<file path="src/rtl/uart_irq_pkg.sv">
// UART interrupt controller shared package.
// Register offsets, IMR mode encoding, IDR layout, source limit.
package uart_irq_pkg;

  localparam int NUM_SRC_MAX = 32;

  localparam int OFF_IER = 'h00;
  localparam int OFF_ISR = 'h04;
  localparam int OFF_IMR = 'h08;
  localparam int OFF_IPR = 'h0C;
  localparam int OFF_IDR = 'h10;

  localparam logic IMR_LEVEL = 1'b0;
  localparam logic IMR_EDGE  = 1'b1;

  localparam int IDR_IDX_W = 6;
  localparam int IDR_ANY   = 31;

endpackage

</file>
<file path="src/rtl/uart_irq_prio.sv">
// Lowest-index priority encoder producing the IDR word.
// Ports: ipr_i pending&enabled vector; idr_o {any,0..,index}.
module uart_irq_prio
  import uart_irq_pkg::*;
#(
  parameter int N = 5
) (
  input  logic [N-1:0] ipr_i,
  output logic [31:0]  idr_o
);

  // Scan high to low so the lowest set bit wins.
  always_comb begin
    idr_o = '0;
    for (int i = N - 1; i >= 0; i--) begin
      if (ipr_i[i]) begin
        idr_o[IDR_IDX_W-1:0] = IDR_IDX_W'(i);
      end
    end
    idr_o[IDR_ANY] = |ipr_i;
  end

endmodule

</file>
<file path="src/rtl/uart_irq_ctrl.sv">
// UART interrupt controller with an APB register file.
// Ports: APB slave (pclk/preset/psel/penable/pwrite/paddr/pwdata/
// pstrb/prdata/pready/pslverr), src_i sources, irq_o, irq_any_o.
module uart_irq_ctrl
  import uart_irq_pkg::*;
#(
  parameter int NUM_SRC = 5,
  parameter int ADDR_W  = 8
) (
  input  logic               pclk,
  input  logic               preset,
  input  logic               psel,
  input  logic               penable,
  input  logic               pwrite,
  input  logic [ADDR_W-1:0]  paddr,
  input  logic [31:0]        pwdata,
  input  logic [3:0]         pstrb,
  output logic [31:0]        prdata,
  output logic               pready,
  output logic               pslverr,
  input  logic [NUM_SRC-1:0] src_i,
  output logic [NUM_SRC-1:0] irq_o,
  output logic               irq_any_o
);

  logic [NUM_SRC-1:0] ier_q, ier_d;
  logic [NUM_SRC-1:0] isr_q, isr_d;
  logic [NUM_SRC-1:0] imr_q, imr_d;
  logic [NUM_SRC-1:0] src_q;
  logic [NUM_SRC-1:0] irq_q;
  logic               any_q;

  logic [NUM_SRC-1:0] ipr;
  logic [NUM_SRC-1:0] set;
  logic [NUM_SRC-1:0] clr;
  logic [NUM_SRC-1:0] wm;
  logic [NUM_SRC-1:0] wd;
  logic [31:0]        wmask;
  logic [31:0]        idr;

  logic acc, err, wr_ok, rd_en, mapped, misal;
  logic sel_ier, sel_isr, sel_imr, sel_ipr, sel_idr;

  assign sel_ier = (paddr == ADDR_W'(OFF_IER));
  assign sel_isr = (paddr == ADDR_W'(OFF_ISR));
  assign sel_imr = (paddr == ADDR_W'(OFF_IMR));
  assign sel_ipr = (paddr == ADDR_W'(OFF_IPR));
  assign sel_idr = (paddr == ADDR_W'(OFF_IDR));

  assign mapped = sel_ier | sel_isr | sel_imr
                | sel_ipr | sel_idr;
  assign misal  = |paddr[1:0];
  assign acc    = psel & penable;

  assign err = acc & (~mapped | misal
             | (pwrite & (sel_ipr | sel_idr)));

  assign wr_ok = acc & pwrite & ~err & ~preset;
  assign rd_en = psel & ~pwrite & ~preset;

  assign pready  = 1'b1;
  assign pslverr = err & ~preset;

  always_comb begin
    wmask = '0;
    for (int b = 0; b < 4; b++) begin
      wmask[8*b +: 8] = {8{pstrb[b]}};
    end
  end

  assign wm = wmask[NUM_SRC-1:0];
  assign wd = pwdata[NUM_SRC-1:0] & wm;

  // Bits above NUM_SRC of the write bus are intentionally dropped.
  logic unused_bits;
  assign unused_bits = ^{pwdata, wmask};

  always_comb begin
    for (int i = 0; i < NUM_SRC; i++) begin
      if (imr_q[i] == IMR_EDGE) begin
        set[i] = src_i[i] & ~src_q[i];
      end else begin
        set[i] = src_i[i];
      end
    end
  end

  assign clr = (wr_ok & sel_isr) ? wd : '0;

  // Set is OR'd in last so it wins over a same-cycle W1C.
  assign isr_d = (isr_q & ~clr) | set;

  assign ier_d = (wr_ok & sel_ier)
               ? ((ier_q & ~wm) | wd) : ier_q;
  assign imr_d = (wr_ok & sel_imr)
               ? ((imr_q & ~wm) | wd) : imr_q;

  assign ipr = isr_q & ier_q;

  uart_irq_prio #(
    .N (NUM_SRC)
  ) u_prio (
    .ipr_i (ipr),
    .idr_o (idr)
  );

  always_comb begin
    prdata = '0;
    if (rd_en && !misal) begin
      unique case (1'b1)
        sel_ier: prdata = 32'(ier_q);
        sel_isr: prdata = 32'(isr_q);
        sel_imr: prdata = 32'(imr_q);
        sel_ipr: prdata = 32'(ipr);
        sel_idr: prdata = idr;
        default: prdata = '0;
      endcase
    end
  end

  always_ff @(posedge pclk) begin
    if (preset) begin
      ier_q <= '0;
      isr_q <= '0;
      imr_q <= '0;
      src_q <= '0;
      irq_q <= '0;
      any_q <= 1'b0;
    end else begin
      ier_q <= ier_d;
      isr_q <= isr_d;
      imr_q <= imr_d;
      src_q <= src_i;
      irq_q <= ipr;
      any_q <= |ipr;
    end
  end

  assign irq_o     = irq_q;
  assign irq_any_o = any_q;

endmodule

</file>
<file path="config.mk">
export PLATFORM = asap7
export DESIGN_NAME = uart_irq_ctrl
export DESIGN_NICKNAME = d
export VERILOG_FILES = /design/src/rtl/uart_irq_pkg.sv /design/src/rtl/uart_irq_prio.sv /design/src/rtl/uart_irq_ctrl.sv
export SDC_FILE = /design/constraint.sdc
export NUM_CORES = 1
export LEC_CHECK = 0
export ABC_AREA = 1
export BUFFER_PORTS_ARGS = -buffer_cell BUFx2_ASAP7_75t_R
export CORE_AREA = 2 2 9.6 9.8
export CORNER = TC
export DETAILED_ROUTE_END_ITERATION = 8
export DIE_AREA = 0 0 11.6 11.8
export MAX_ROUTING_LAYER = M5
export PLACE_DENSITY_LB_ADDON = 0.08
export RECOVER_POWER = 100
export SKIP_CTS_REPAIR_TIMING = 1
export SYNTH_ARGS = -nofsm -noshare
export SYNTH_HDL_FRONTEND = slang
export SYNTH_SLANG_ARGS = --single-unit
</file>
<file path="constraint.sdc">
# times in ps, capacitances in fF
create_clock -name pclk -period 200 [get_ports pclk]
set_input_delay 0 -clock pclk [delete_from_list [all_inputs] [get_ports pclk]]
set_output_delay 0 -clock pclk [all_outputs]
set_load 2 [all_outputs]
</file>
==> results of run 1 <==
==> per-stage QoR <==
step,area (um^2),power [mW]
finish,35.2,0.288
CTS,33.2,0.279
floorplan,28.1,0.209
global route,35.2,0.296
global placement,33.0,0.223
detailed placement,33.0,0.223
==> cell families after synthesis <==
group,after synthesis
buffers and inverters,73
AOI/OAI and AO/OA,47
other,2
and+or+nand+nor,83
DFF,26
==> worst paths after layout <==
check	to	cells after the start	slack (ps)
setup / recovery	prdata[2]	8	-66
hold / removal	isr_q[2]$_SDFF_PP0_	6	1
setup reg to reg	irq_any_o$_SDFF_PP0_	7	3
hold reg to reg	isr_q[3]$_SDFF_PP0_	2	57
==> cell usage after synthesis (all sizes together) <==
library cell  count
AND4              1
OAI21            25
OA22              1
NOR2             43
OA21              3
AOI21            10
AND2              8
NOR3              2
OR3               2
NAND3             4
AO21              1
OAI22             2
TIELO             1
NAND2            19
AOI22             5
TIEHI             1
AND3              4
INV              43
DFFHQN           26
BUF              30
==> metal layers <==
layer	GRT usage, %	part of all wire (%)	up-vias
M3	9.14	45	82
M1	-	-	858
M5	2.84	9.2	0
M7	-	0	-
M4	1.56	6.6	40
M6	-	0	0
M2	10.6	39	996
==> state kept, by name (all words and copies together), names as in the netlist <==
register / flops
ier_q: 5
imr_q: 5
irq_any_o: 1
irq_o: 5
isr_q: 5
src_q: 5
==> area by class of cell <==
| class | count | area (um^2) |
|---|---|---|
| Inverter | 43 | 2.03 |
| Multi-Input combinational cell | 130 | 14.5 |
| Timing Repair Buffer | 101 | 8.03 |
| Tie cell | 27 | 1.18 |
| Sequential cell | 26 | 7.58 |
| Tap cell | 56 | 1.63 |
| Fill cell | 333 | 21.5 |
| Clock buffer | 3 | 0.219 |
==> where the power goes <==
part,switching [mW],total [mW],leakage [nW],internal [mW]
Combinational,0.0378,0.0669,26.4,0.0291
Clock,0.0469,0.0627,0.205,0.0158
Sequential,0.00263,0.159,5.78,0.156
Total,0.0873,0.288,32.4,0.201
==> worst max-delay path, cell delays in order, from the launching register on <==
cell      delay, ps
DFFHQNx1         64
NOR2x1           23
INVx1            19
NAND2x1          12
NOR2x1           14
AND3x1           30
AOI22x1          13
AOI21x1          15
BUFx3            23
==> flow_summary.json, run 1 <==
{
  "worstPathRequired_ps": 200,
  "root_buffer": "BUFx2",
  "post-dp-hpwl_um": 488,
  "cts_max_path_buffers": 2,
  "peakVddDrop_mv": 2.31,
  "ys_seq_area_share_pct": 28.1,
  "tightest_slew_ps": 97.2,
  "dp_slack_ps": -15.8,
  "synth_comb_area_leader": "simple AND/OR/NAND/NOR gates",
  "synth_area_um2": 27.0,
  "m3WireLength_um": 258,
  "rows": 28,
  "violations": "negative setup slack",
  "dr_wl_m4_um": 38,
  "p_leak_nw": 32.4,
  "finalNonFillerCells": 386,
  "clock_skew_ps": 4.15,
  "core_region_area_um2": 56.7,
  "wl_m2_um": 228,
  "grt_max_degree": 18,
  "start_kind": "register",
  "worstPathArrival_ps": 266,
  "setup_ws_ps": -66.1,
  "post-place-cells": 351,
  "powerDensity_nw_per_um2": 8190,
  "htreeDepth": 1,
  "slew_violations": 0,
  "cts_tree": "built",
  "die_y_um": 11.8,
  "setup_viol": 6,
  "setup.worst_path.class": "reg -> out",
  "endpoint_kind": "output pin",
  "ys_ff_latch": 26,
  "syn-instance-count": 231,
  "synth-xor-area-share_pct": 0,
  "avgSynthCellArea_um2": 0.117,
  "dieWidth_um": 11.6,
  "clock_sinks": 26,
  "nNetsFinal": 386,
  "synth_area_leaders": "DFFHQNx1 (28%), OAI21x1 (11%), NOR2x1 (9.1%)",
  "finalHoldViolCount": 0,
  "grt_overflow": 0,
  "hold_class": "in -> reg",
  "drc": 0,
  "rsz0062_at_grt": "true",
  "synth_compound_area_share_pct": 20.9,
  "hp-start": "pwdata[2]",
  "cp_max_fo": 3,
  "antenna_left": 0,
  "cp-startpoint": "isr_q[2]$_SDFF_PP0_",
  "start_util_pct": 47.6,
  "setup_tns_ps": -297,
  "place.gp.congestion": 0.614,
  "routed_wl_um": 578,
  "outcome": "finished with violations",
  "diodes": 0,
  "final_common_cell": "BUFx2",
  "synth-simple-area-share_pct": 34.6,
  "maxCapViolCount": 0,
  "fin_crit_ps": 266,
  "area_delta_synth_final_pct": 30.4,
  "fin_util_pct": 62.0,
  "wl_per_cell_um": 1.50,
  "grt_pass1_wl_um": 863,
  "drt-initial-drc-count": 17,
  "dieArea_um2": 137,
  "clock_latency_ps": 51,
  "holdWs_ps": 1.26,
  "boundaryPins": 94,
  "max_freq_ghz": 3.76,
  "grtUsageTotal_pct": 6.41,
  "min_period_over_period_pct": 133,
  "port-buffer-count": 36,
  "vias": 1976,
  "yosys_warnings": 1,
  "drive_gt1_share_pct": 42.7,
  "cts_made_buffers": 3,
  "yosysTopAreaCell": "DFFHQNx1",
  "max-slew-margin-rel_pct": 69.6,
  "layout_common_cells": "BUFx2 (62), BUFx3 (41), INVx1 (38)",
  "synthDistinctLibCells": 27,
  "clk_pin_slew_ps": 45,
  "r2r-start": "isr_q[3]$_SDFF_PP0_",
  "synthAdderAreaFrac_pct": 0,
  "drt_first_pass_iters": 2,
  "vias_per_cell": 5.12,
  "synth_top_cell_area_share_pct": 28.1,
  "first_global_vias": 1810
}
(Power assumes the default switching activity.)
==> run 2, diff against run 1 <==
--- a/config.mk
+++ b/config.mk
@@ -7,10 +7,10 @@
 export LEC_CHECK = 0
 export ABC_AREA = 1
 export BUFFER_PORTS_ARGS = -buffer_cell BUFx2_ASAP7_75t_R
-export CORE_AREA = 2 2 9.6 9.8
+export CORE_AREA = 2 2 10.9 11.1
 export CORNER = TC
 export DETAILED_ROUTE_END_ITERATION = 8
-export DIE_AREA = 0 0 11.6 11.8
+export DIE_AREA = 0 0 12.9 13.1
 export MAX_ROUTING_LAYER = M5
 export PLACE_DENSITY_LB_ADDON = 0.08
 export RECOVER_POWER = 100
==> constraint.sdc (replaced) <==
# times in ps, capacitances in fF
create_clock -name pclk -period 200 [get_ports pclk]
set_input_delay 40 -clock pclk [delete_from_list [all_inputs] [get_ports pclk]]
set_output_delay 40 -clock pclk [all_outputs]
set_load 2 [all_outputs]
==> flow_summary.json, run 2 (same netlist as run 1, synthesis figures left out) <==
{
  "r2r-end": "irq_any_o$_SDFF_PP0_",
  "drt-initial-drc-count": 18,
  "maxCapViolCount": 0,
  "combPwrFrac_pct": 23.2,
  "worstPathArrival_ps": 263,
  "endpoint_kind": "output pin",
  "setup_ws_ps": -103,
  "start_kind": "register",
  "path_delay_family": "simple AND/OR/NAND/NOR gates",
  "fin_util_pct": 46.5,
  "slew_violations": 0,
  "path_depth": 8,
  "final_common_cell": "BUFx3",
  "first_global_vias": 1851,
  "area_delta_synth_final_pct": 35.2,
  "rows": 33,
  "grt_overflow": 0,
  "cts_max_path_buffers": 2,
  "grt_pass1_wl_um": 908,
  "setup.worst_path.class": "reg -> out",
  "port-buffer-count": 36,
  "r2r_cells": 7,
  "r2r-start": "isr_q[2]$_SDFF_PP0_",
  "dieArea_um2": 169,
  "seqPwrFrac_pct": 53.9,
  "path_cells": "NOR2x1, INVx1, NAND2x1, NOR2x1, AND3x1, AOI22x1, AOI21x1, BUFx3",
  "p_sw_share_pct": 30.9,
  "m3WireLength_um": 247,
  "nNetsFinal": 371,
  "htreeDepth": 1,
  "wl_per_cell_um": 1.53,
  "vias_per_cell": 4.86,
  "drc": 0,
  "highest_layer": "M5",
  "finalNonFillerCells": 382,
  "start_util_pct": 34.4,
  "place.gp.congestion": 0.608,
  "post-place-cells": 364,
  "post-dp-hpwl_um": 512,
  "path_buf_inv": 2,
  "drive_gt1_share_pct": 46.2,
  "p_clk_share_pct": 22.8,
  "grt_max_degree": 18,
  "drt_first_pass_iters": 4,
  "p_int_uw": 203,
  "core_region_area_um2": 78.4,
  "root_buffer": "BUFx2",
  "peakVddDrop_mv": 4.10,
  "cp_max_fo": 3,
  "power.switching_uw": 90.9,
  "clk_pin_slew_ps": 47,
  "boundaryPins": 94,
  "vias": 1855,
  "layout_common_cells": "BUFx3 (46), BUFx2 (33), INVx1 (31)",
  "powerDensity_nw_per_um2": 8050,
  "dieWidth_um": 12.9,
  "hold_class": "in -> reg",
  "clock_sinks": 26,
  "cp_slowest_cell": "DFFHQNx1",
  "setup_viol": 7,
  "worstPathRequired_ps": 160,
  "cp_common_cell": "NOR2x1",
  "die_y_um": 13.1,
  "clock_latency_ps": 52,
  "max_freq_ghz": 3.30,
  "cpPeakStageDelay_ps": 65,
  "wl_m2_um": 235,
  "tightest_slew_ps": 100,
  "max-slew-margin-rel_pct": 68.6,
  "p_leak_nw": 34.4,
  "endpoint": "prdata[2]",
  "outcome": "finished with violations",
  "diodes": 0,
  "grtUsageTotal_pct": 5.56,
  "cp-startpoint": "ier_q[2]$_SDFFE_PP0P_",
  "cts_tree": "built",
  "finalHoldViolCount": 0,
  "cts_made_buffers": 3,
  "violations": "negative setup slack",
  "antenna_left": 0,
  "min_period_over_period_pct": 152,
  "rsz0062_at_grt": "true",
  "clock_skew_ps": 4.97,
  "fin_crit_ps": 303,
  "ff2ff_setup_slack_ps": 8,
  "dr_wl_m4_um": 55,
  "routed_wl_um": 583
}
## run 2: cell types whose count changed in the layout (fill, tap and decap cells not counted), sizes merged
cell | previous run | this run
INV | 43 | 44
BUF | 104 | 89
## run 2: cell type report
type,count,area [um^2]
tie,27,1.18
inverter,43,2.20
multi-input combinational,130,15.6
fill,422,41.9
clock buffer,3,0.219
sequential,26,7.58
timing repair buffer,86,7.70
clock inverter,1,0.0729
tap,66,1.92
## run 2: power by group through the flow
stage | Combinational [mW] | Clock [mW] | Sequential, mW
after global routing | 0.0724 | 0.0730 | 0.159
final | 0.0682 | 0.0672 | 0.159
after detailed placement | 0.0614 | 0 | 0.166
after floorplan | 0.0440 | 0 | 0.166
after global placement | 0.0613 | 0 | 0.166
after CTS | 0.0616 | 0.0704 | 0.159
## run 2: worst min path at each step
stage	cells after the start	start	slack, ps	endpoint
floorplan	2	pwdata[2]	47	ier_q[2]$_SDFFE_PP0P_
global placement	2	src_q[4]$_SDFF_PP0_	58	isr_q[4]$_SDFF_PP0_
detailed placement	2	src_q[3]$_SDFF_PP0_	58	isr_q[3]$_SDFF_PP0_
CTS	2	src_i[2]	-0.7	src_q[2]$_SDFF_PP0_
global route	3	pwdata[2]	4	ier_q[2]$_SDFFE_PP0P_
finish	3	pwdata[2]	7	ier_q[2]$_SDFFE_PP0P_
## run 2: through the flow
stage | worst slack [ps] | hold WS [ps] | TNS, ps | total power [mW] | area [um^2]
after detailed placement | -70.4 | 58.2 | -1395 | 0.227 | 33.9
final | -103 | 6.84 | -528 | 0.294 | 36.5
after floorplan | -24.7 | 47.4 | -398 | 0.210 | 28.5
after CTS | -112 | -0.721 | -681 | 0.291 | 34.2
after global routing | -116 | 3.67 | -633 | 0.304 | 36.5
after global placement | -70.9 | 57.7 | -1405 | 0.227 | 33.9
## run 2: tightest hold or removal path, cell delays in order
cell and delay, ps:
BUFx2 18, NOR2x1 13, NOR2x2 9
## run 2: layer usage
metal,vias up,track usage [%]
M3,77,7.82
M2,923,9.52
M5,0,1.82
M1,823,-
M4,32,1.82
M6,0,-
M7,-,-
